<file path="src/rtl/sram_bus_arbiter.sv">
// sram_bus_arbiter: merges the CPU instruction-fetch and data-access ports
// onto one shared valid/ready memory bus, one transaction in flight at a time.
// The data port wins ties; the instruction port is forced through after
// STARVE_LIMIT consecutive data grants while it waits.
module sram_bus_arbiter #(
    parameter int STARVE_LIMIT = 4
) (
    input  logic        clk,
    input  logic        rst,
    input  logic        inst_req,
    input  logic [31:0] inst_addr,
    output logic [31:0] inst_rdata,
    output logic        inst_done,
    input  logic        data_req,
    input  logic [3:0]  data_wen,
    input  logic [31:0] data_addr,
    input  logic [31:0] data_wdata,
    output logic [31:0] data_rdata,
    output logic        data_done,
    output logic        bus_req_valid,
    input  logic        bus_req_ready,
    output logic [3:0]  bus_wen,
    output logic [31:0] bus_addr,
    output logic [31:0] bus_wdata,
    input  logic        bus_resp_valid,
    input  logic [31:0] bus_rdata
);

    typedef enum logic [1:0] {IDLE, REQ, WAIT, DONE} state_t;

    localparam logic [3:0] LIMIT = 4'(STARVE_LIMIT);

    state_t      state_q;
    logic        owner_q;        // 1 = data port owns the transaction
    logic [3:0]  starve_cnt_q;
    logic [3:0]  starve_cnt_d;
    logic        bus_req_valid_q;
    logic [3:0]  bus_wen_q;
    logic [31:0] bus_addr_q;
    logic [31:0] bus_wdata_q;
    logic [31:0] inst_rdata_q;
    logic        inst_done_q;
    logic [31:0] data_rdata_q;
    logic        data_done_q;
    logic        grant_inst;
    logic        grant_data;

    // Arbitration decision and the starvation counter update it implies.
    always_comb begin
        grant_inst   = inst_req && (!data_req || (starve_cnt_q == LIMIT));
        grant_data   = !grant_inst && data_req;
        starve_cnt_d = '0;
        if (grant_data && inst_req) begin
            starve_cnt_d = (starve_cnt_q == LIMIT) ? starve_cnt_q : starve_cnt_q + 4'd1;
        end
    end

    // Transaction FSM; every output is a register updated here.
    always_ff @(posedge clk or posedge rst) begin
        if (rst) begin
            state_q         <= IDLE;
            owner_q         <= 1'b0;
            starve_cnt_q    <= '0;
            bus_req_valid_q <= 1'b0;
            bus_wen_q       <= '0;
            bus_addr_q      <= '0;
            bus_wdata_q     <= '0;
            inst_rdata_q    <= '0;
            inst_done_q     <= 1'b0;
            data_rdata_q    <= '0;
            data_done_q     <= 1'b0;
        end else begin
            inst_done_q <= 1'b0;
            data_done_q <= 1'b0;
            case (state_q)
                IDLE: begin
                    if (grant_inst || grant_data) begin
                        owner_q         <= grant_data;
                        bus_addr_q      <= grant_data ? data_addr : inst_addr;
                        bus_wen_q       <= grant_data ? data_wen : 4'h0;
                        bus_wdata_q     <= grant_data ? data_wdata : 32'h0;
                        bus_req_valid_q <= 1'b1;
                        starve_cnt_q    <= starve_cnt_d;
                        state_q         <= REQ;
                    end
                end
                REQ: begin
                    if (bus_req_ready) begin
                        bus_req_valid_q <= 1'b0;
                        state_q         <= WAIT;
                    end
                end
                WAIT: begin
                    if (bus_resp_valid) begin
                        if (owner_q) begin
                            // A store has no read data; report zero instead.
                            data_rdata_q <= (bus_wen_q != 4'h0) ? 32'h0 : bus_rdata;
                            data_done_q  <= 1'b1;
                        end else begin
                            inst_rdata_q <= bus_rdata;
                            inst_done_q  <= 1'b1;
                        end
                        state_q <= DONE;
                    end
                end
                DONE: begin
                    // No arbitration here: the core updates its request on this edge.
                    state_q <= IDLE;
                end
                default: state_q <= IDLE;
            endcase
        end
    end

    assign bus_req_valid = bus_req_valid_q;
    assign bus_wen       = bus_wen_q;
    assign bus_addr      = bus_addr_q;
    assign bus_wdata     = bus_wdata_q;
    assign inst_rdata    = inst_rdata_q;
    assign inst_done     = inst_done_q;
    assign data_rdata    = data_rdata_q;
    assign data_done     = data_done_q;

endmodule

</file>
<file path="config.mk">
export PLATFORM = ihp-sg13g2
export DESIGN_NAME = sram_bus_arbiter
export DESIGN_NICKNAME = d
export VERILOG_FILES = /design/src/rtl/sram_bus_arbiter.sv
export SDC_FILE = /design/constraint.sdc
export NUM_CORES = 1
export LEC_CHECK = 0
export ABC_AREA = 0
export BUFFER_PORTS_ARGS = -buffer_cell sg13g2_buf_1
export CAP_MARGIN = 20
export CORE_ASPECT_RATIO = 1.5
export CORE_MARGIN = 20
export CORE_UTILIZATION = 35
export DETAILED_ROUTE_END_ITERATION = 7
export GPL_TIMING_DRIVEN = 0
export HOLD_SLACK_MARGIN = 0.03
export PLACE_DENSITY_LB_ADDON = 0.25
export SLEW_MARGIN = 30
export SYNTH_ARGS = -nofsm -noshare
export SYNTH_HDL_FRONTEND = slang
export SYNTH_SLANG_ARGS = --single-unit
export TNS_END_PERCENT = 30
</file>
<file path="constraint.sdc">
create_clock -name clk -period 2.6 [get_ports clk]
set_input_delay 0 -clock clk [delete_from_list [all_inputs] [get_ports clk]]
set_output_delay 0 -clock clk [all_outputs]
set_load 0.01 [all_outputs]
</file>
# Yosys cells after proc, flatten, opt, wreduce, memory -nomap -nowiden
# Index checks and enable logic that the tools add are counted.
# W data, S select, Z words.
classes:
  n_eq_ne: 8
  add_sub_neg: 1
  reduce_logical: 16
  mux: 19
  bitwise: 1
op_table:
  columns: ["op", "count"]
  rows:
  - ["$mux W32", 3]
  - ["$reduce_and A3 Y1", 5]
  - ["$mux W4", 3]
  - ["$mux W1", 8]
  - ["$ne A2 B2 Y1 const B", 4]
  - ["$pmux W2 S4", 1]
  - ["$mux W2", 3]
  - ["$add A4 B1 Y4 const B", 1]
  - ["$eq A2 B2 Y1 const B", 2]
  - ["$eq A4 B3 Y1 const B", 1]
  - ["$reduce_bool A4 Y1", 1]
  - ["$logic_and A1 B1 Y1", 3]
  - ["$eq A2 B1 Y1 const B", 1]
  - ["$logic_not A1 Y1", 2]
  - ["$logic_not A2 Y1", 1]
  - ["$logic_or A1 B1 Y1", 2]
  - ["$pmux W1 S2", 1]
  - ["$reduce_and A2 Y1", 1]
  - ["$reduce_bool A2 Y1", 1]
  - ["$not A1 Y1", 1]
totals:
  out_inout_bits: 135
  reg_bits: 142

# Longest topological paths before layout
# Gate-level depths: netlist of the first run.
depth:
  ltp_word: 8
  mapped_depth: 7
  ltp_nobuf: 4

# Worst setup path before layout of the first run
# No wires, ideal clock.
synth_timing:
  path_type: "register -> register"
  start: "reg bus_wen_q[2], in the netlist bus_wen[2]"
  end: "reg data_rdata_q[11], in the netlist data_rdata[11]"
  required_ps: 2474
  arrival_ps: 786
  n_path_buf: 1
  stages_incl_launch_ff: 5
  slack_ps: 1687
  period_less_slack_ps: 913
  path_cell_list: "dfrbpq_1 -> nor4_2 -> buf_8 -> nand3_1 -> o21ai_1"
synth_between:
  elab_chain_cells: 2
synth_lines:
  columns: ["element", "line", "source"]
  rows:
  - ["from (decl)", "38", "logic [3:0] bus_wen_q;"]
  - ["from (signal assigned)", "80", "bus_wen_q <= grant_data ? data_wen : 4'h0;"]
  - ["$reduce_bool A4 Y1", "97", "data_rdata_q <= (bus_wen_q != 4'h0) ? 32'h0 : bus_rdata;"]
  - ["$mux W32", "97", null]
  - ["to (signal assigned)", "97", null]
  - ["to (decl)", "43", "logic [31:0] data_rdata_q;"]
# Every way passes these cells.
# A chain may end at the register's enable or synchronous reset.

# Final worst setup path of the first run
layout_timing:
  start: "reg state_q[1]"
  end: "reg data_rdata_q[2], in the netlist data_rdata[2]"
layout_between:
  elab_chain_cells: 2
layout_lines:
  columns: ["element", "line", "source"]
  rows:
  - ["from (decl)", "33", "state_t state_q;"]
  - ["from (signal assigned)", "61", "state_q <= IDLE;"]
  - ["from (signal assigned)", "84", "state_q <= REQ;"]
  - ["from (signal assigned)", "90", "state_q <= WAIT;"]
  - ["$eq A2 B2 Y1", "75", "case (state_q)"]
  - ["$reduce_and A3 Y1 (no source line)", null, null]
# Every way passes these cells.

==> out/qor.yml, run 1 <==
outcome:
  status: "finished with violations"
  violations: "max-fanout violations"
placed_design:
  globalplace.congestion: 0.619
  place_area_mm2: 0.0144
  io_buffer_count: 271
  hpwlAfterDp_mm: 26.3
  dp_slack_ns: 0.930
  post-place-cells: 974
global_route:
  grt_pass1_vias: 6882
  grt_pass1_wl_mm: 53.3
  grt_max_degree: 17
  grt_usage_pct: 9.47
  antenna_found_initial: 0
  grt_overflow: 0
route:
  drc: 0
  avgRoutedWirePerCell_um: 30.7
  routed_wl_mm: 35.9
  viasPerCell: 5.67
  drtIter0Drc: 417
  dr.pass1.iters: 4
  num_vias: 6649
  ant_nets: 0
worst_setup_path:
  crit_slowest_cell: "buf_1"
  r2r_end: "data_rdata[2]"
  cpMostUsedCell: "buf_1"
  cp_cell_sequence: "nand3b_1, nor2_2, buf_8, buf_1, buf_16, buf_1, nand3_1, o21ai_1"
  cp-end-kind: "flop"
  crit_arrival_ns: 1.95
  reg2regPathDepth: 8
  crit_path_start: "state_q[1]"
  crit_fanout: 8
  crit_type: "flop to flop"
  cp-endpoint: "data_rdata[2]"
  critPathMaxStageDelay_ns: 0.30
  required_ns: 2.82
  r2r_slack_ns: 0.87
  r2r-start: "state_q[1]"
  worst_setup_path_start_kind: "flop"
synth:
  synth.area.top_cells: "dfrbpq_1 (59%), o21ai_1 (8.0%), buf_8 (5.0%)"
  yosys_warnings: 1
  syn-instance-count: 633
  synth.avg_cell_area_um2: 18.8
  synthesis.area_mm2: 0.0119
  yosys_register_bits: 142
  ys_types: 27
  synth_top_area_share_pct: 58.6
  synth_nets: 771
  synth_top_area_cell: "dfrbpq_1"
  yosysSeqAreaShare_pct: 58.6
final_layout:
  instances_no_fill: 1172
  area_growth_pct: 52.7
  nets: 1298
  final_area_mm2: 0.0181
  antennaDiodeCount: 0
  fillerInstances: 1717
  drive_gt1_share_pct: 8.36
clock_tree:
  clk_latency_ns: 0.38
  cts_buffers: 49
  clk_pin_slew_ns: 0.03
  cts_resized: 0
  h-tree-depth: 5
  cts_root_buf: "buf_8"
  cts_max_path_buffers: 3
  cts.sink_count: 142
  cts_tree: "done"
sta:
  fin_ws_ns: 0.872
  fin_crit_ns: 1.73
  tns_ns: 0
  finalHoldViolations: 0
  setup_viol: 0
  tightest_slew_ns: 0.400
  finalCritPeriodShare_pct: 66.5
  slew_headroom_pct: 84.1
  rsz0062_at_grt: "false"
  clock_skew_ns: 0.0181
  max_freq_mhz: 579
  drv_fanout: 1
  slew_violations: 0
die:
  taps: 0
  ios: 273
  start_util_pct: 36.1
  die-area_mm2: 0.0506
  die_h_um: 266
  rows: 58
  coreArea_mm2: 0.0329
  die_x_um: 190
hold_path:
  min_from: "data_req"
  min_path_cells: 5
  hold_class: "input port to flop"
power:
  power_mw: 10.3
  peakVddDrop_v: 0.00795
  p_per_area_mw_per_mm2: 568
  p_leak_nw: 1100
run:
  drv_cap: 0
## worst min-delay path by stage
stage                                to  slack, ns
after detailed placement  bus_wdata[14]       0.17
after CTS                    bus_wen[2]       0.06
after floorplan           data_rdata[0]        0.1
after global routing         bus_wen[2]       0.05
after global placement    bus_wdata[21]       0.16
final                        bus_wen[2]       0.07
## placed cells by master, fill, tap and decap left out, drive strengths merged, types with 3 or more instances in the layout
| cell type | Yosys | layout |
|---|---|---|
| nand2 | 78 | 78 |
| and2 | 33 | 33 |
| nor2 | 6 | 6 |
| dfrbpq | 142 | 142 |
| a21o | 3 | 3 |
| a22oi | 32 | 32 |
| a21oi | 34 | 34 |
| nand3 | 35 | 35 |
| nor2b | 3 | 3 |
| buf | 51 | 441 |
| inv | 69 | 83 |
| o21ai | 105 | 105 |
| nor4 | 3 | 3 |
| mux2 | 32 | 32 |
| nand2b | 3 | 3 |
| dlygate4sd3 | 0 | 135 |
## power by group
part           internal [mW]  switching [mW]
clock network           1.84           0.818
logic                   1.49            1.48
registers               4.34           0.343
total                   7.67            2.64
## registers in the layout, summed over array words and instances, names as in the netlist
| name | flops |
|---|---|
| bus_wen | 4 |
| starve_cnt_q | 4 |
| owner_q | 1 |
| inst_rdata | 32 |
| inst_done | 1 |
| state_q | 2 |
| data_done | 1 |
| bus_wdata | 32 |
| bus_addr | 32 |
| data_rdata | 32 |
| bus_req_valid | 1 |
## layer usage
layer	GRT usage, %	wire, um	up-vias
Metal5	0	0	-
Metal4	0.196	1120	0
Metal3	14.5	16300	181
Metal2	24.4	18600	3160
Metal1	-	-	3308
## cell type report
class / count / area (um^2) / area share [%]
Buffer: 51 / 920 / 5.07
Clock buffer: 49 / 1500 / 8.29
Clock inverter: 14 / 76.2 / 0.420
Inverter: 69 / 377 / 2.08
Multi-Input combinational cell: 371 / 3630 / 20.0
Sequential cell: 142 / 6960 / 38.4
Timing Repair Buffer: 476 / 4680 / 25.8
## synth_stat cells
master and number:
buf_4 7, nor2_2 2, nand2b_2 1, nand2b_1 2
nor4_1 2, nand3b_1 2, nor4_2 1, nor2b_2 1
a21o_1 3, buf_2 8, buf_16 2, nor2b_1 2
and4_1 1, a22oi_1 32, nand2_2 1, a21oi_1 34
inv_1 69, buf_1 9, nand3_1 35, mux2_1 32
and2_1 33, nand2_1 77, and3_1 1, dfrbpq_1 142
o21ai_1 105, buf_8 25, nor2_1 4
## logic make-up after synthesis
logic type	share of synthesized area, %
and+or+nand+nor	11.8
DFF	58.6
muxes	4.89
buffers and inverters	10.9
AOI/OAI and AO/OA	13.9
## timing repair
item | in CTS | in global routing
hold buffers | 135 | 0
setup buffers | 0 | 0
endpoints found under the hold margin | 136 | 0
## critical path: cells and delay by family (launching register included)
kind / cells / cell delay, ns
flip-flops: 1 / 0.21
buffers and inverters: 4 / 0.77
AND/OR/NAND/NOR: 3 / 0.51
AO/OA/AOI/OAI: 1 / 0.09
## per-stage QoR
stage	hold slack [ns]	util, %
3_3_place_gp	0.165	42.0
2_1_floorplan	0.0988	-
4_1_cts	0.0646	55.1
6_report	0.0735	55.1
5_1_grt	0.0534	55.1
3_5_place_dp	0.167	43.6
Note: power is estimated with default switching activity, not from simulation.
==> run 2: changes to the inputs <==
- ABC_AREA: 0 -> 1
- clock period: 2.6 -> 1.42 ns (I/O delays scaled with it)
==> run 2 against run 1 <==
Combinational power increased by 43%. Register-to-register slack lost 0.79 ns. Sequential share of layout area up 0.096 points. First-iteration DRC count decreased by 7.0%. Global-route usage decreased by 0.37 points. Die area is 1.0% lower. Final area fell by 0.25%. Clock power grew 83%. Largest cell class unchanged. Synthesized area fell by 1.3%. The run still ends with max-fanout violations unresolved. Flip-flop and latch count is the same. Fmax rose by 29%.
==> out/qor.yml, run 2 <==
route:
  routed_wl_mm: 34.0
  drtIter0Drc: 388
  drc: 0
  avgRoutedWirePerCell_um: 27.8
  ant_nets: 0
  viasPerCell: 5.30
  num_vias: 6501
  dr.pass1.iters: 4
outcome:
  status: "finished with violations"
  violations: "max-fanout violations"
hold_path:
  hold_class: "input port to flop"
die:
  rows: 58
  die-area_mm2: 0.0501
  die_h_um: 264
  ios: 273
  die_x_um: 189
  coreArea_mm2: 0.0327
  taps: 0
  start_util_pct: 35.8
synth:
  synth_top_area_cell: "dfrbpq_1"
  syn-instance-count: 685
  yosys_register_bits: 142
  synthesis.area_mm2: 0.0117
  synth.avg_cell_area_um2: 17.1
  ys_top_cells_by_count: "dfrbpq_1 (142), inv_1 (137), nand2_1 (137)"
  yosys_warnings: 1
  yosysMostFrequentCell: "dfrbpq_1"
  synth_nets: 823
  synth_ff_type: "dfrbpq_1"
  yosysSeqAreaShare_pct: 59.3
  synth.area.top_cells: "dfrbpq_1 (59%), nand2_1 (8.5%), nand3_1 (7.9%)"
  synth_top_area_share_pct: 59.3
  ys_types: 21
global_route:
  antenna_found_initial: 0
  grt_max_degree: 17
  grt_pass1_wl_mm: 51.0
  grt_overflow: 0
  grt_pass1_vias: 6790
  grt_usage_pct: 9.10
clock_tree:
  h-tree-depth: 5
  cts.sink_count: 142
  cts_max_path_buffers: 3
  cts_root_buf: "buf_8"
  clk_pin_slew_ns: 0.03
  cts_tree: "done"
  cts_buffers: 49
  clk_latency_ns: 0.37
power:
  power_mw: 17.5
  peakVddDrop_v: 0.00885
  p_leak_nw: 1080
  p_per_area_mw_per_mm2: 969
worst_setup_path:
  crit_type: "flop to flop"
  crit_slowest_cell: "dlygate4sd3_1"
  cp-end-kind: "flop"
  crit_arrival_ns: 1.58
  crit_family: "buffers and inverters"
  worst_setup_path_start_kind: "flop"
  required_ns: 1.66
  crit_fanout: 7
  crit_buf_inv: 3
  critPathMaxStageDelay_ns: 0.40
  cp_cell_sequence: "nor2_2, nand3_1, buf_4, nand2_2, buf_8, nand2_1, nand3_1, dlygate4sd3_1, nand2_1"
sta:
  rsz0062_at_grt: "true"
  finalCritPeriodShare_pct: 94.3
  fin_crit_ns: 1.34
  finalHoldViolations: 0
  setup_viol: 0
  max_freq_mhz: 746
  drv_fanout: 1
  slew_headroom_pct: 88.4
  slew_violations: 0
  clock_skew_ns: 0.0140
  tightest_slew_ns: 0.290
placed_design:
  io_buffer_count: 271
  place_area_mm2: 0.0142
  hpwlAfterDp_mm: 24.7
  globalplace.congestion: 0.602
final_layout:
  area_growth_pct: 54.3
  nets: 1352
  final_cell_mix: "buf_1 (343), inv_1 (150), dfrbpq_1 (142), dlygate4sd3_1 (140), nand2_1 (137)"
  final_area_mm2: 0.0181
  drive_gt1_share_pct: 7.83
  antennaDiodeCount: 0
  layout_commonest_cell: "buf_1"
  fillerInstances: 1696
run:
  drv_cap: 0
run 2: cell count changes after synthesis, sizes merged, moves of 32 or more:
cell | previous run | this run
inv | 69 | 140
a22oi | 32 | 0
nand2 | 78 | 139
nand3 | 35 | 102
and2 | 33 | 0
run 2: logic make-up (layout without fill, tap and decap cells):
family | count (synthesis) | count (layout) | synth area share (%)
buf+inv | 181 | 722 | 12.1
compound gates | 77 | 77 | 5.96
flops | 142 | 142 | 59.3
xor+xnor | 2 | 2 | 0.248
simple gates | 251 | 251 | 17.5
mux | 32 | 32 | 4.95
run 2: report_power, final:
part           switching [mW]  total (mW)  internal (mW)
Sequential              0.549        8.41           7.86
Combinational            2.33        4.25           1.92
Clock                    1.50        4.87           3.37
Total                    4.39        17.5           13.1
run 2: through the flow:
step	setup WS (ns)	TNS, ns	cells	hold slack, ns	util, %
final	0.0804	0	1226	0.119	55.3
after global routing	-0.0163	-0.0163	1226	0.146	55.3
after CTS	0.000311	0	1225	0.104	55.2
after detailed placement	-0.288	-7.60	1022	0.173	43.3
after global placement	0.180	0	956	0.170	41.9
after floorplan	0.493	0	685	0.103	-
run 2: worst min-delay path: stages:
cell,delay [ns]
buf_8,0.06
buf_1,0.15
nand2_1,0.06
a21oi_1,0.07
nand3_1,0.05
o21ai_1,0.04
run 2: final cells by class:
class	instances	area [um^2]	share of cell area, %
flip-flops and latches	142	6960	38.4
repair buffers	478	4780	26.4
multi-input cells	362	3360	18.6
clock buffers	49	1500	8.31
inverters	140	777	4.29
plain buffers	41	642	3.55
clock inverters	14	76.2	0.421
run 2: path summary, 6_finish.rpt:
path / start / endpoint / slack, ns / depth (start not counted)
max: starve_cnt_q[0] / bus_addr[27] / 0.08 / 9
min: data_req / starve_cnt_q[2] / 0.12 / 6
max reg2reg: starve_cnt_q[0] / bus_addr[27] / 0.08 / 9
min reg2reg: bus_wdata[12] / bus_wdata[12] / 0.28 / 2
max in group asynchronous: rst / data_rdata[0] / 0.49 / 7
min in group asynchronous: rst / bus_wdata[26] / 0.21 / 4
run 2: what timing repair did:
| action | CTS | global route |
|---|---|---|
| gates resized for setup | 6 | 7 |
| hold buffers | 140 | 0 |
| setup endpoints to repair | 47 | 33 |
| setup buffers | 0 | 1 |
| endpoints found under the hold margin | 139 | 0 |
| pin swaps | 0 | 4 |
| gates cloned | 0 | 0 |
run 2: per-layer routing:
| layer | GRT usage (%) | up-vias | wire [um] |
|---|---|---|---|
| Metal1 | - | 3333 | - |
| Metal2 | 23.4 | 2989 | 17500 |
| Metal3 | 13.6 | 179 | 14800 |
| Metal4 | 0.609 | 0 | 1660 |
| Metal5 | 0 | - | 0 |
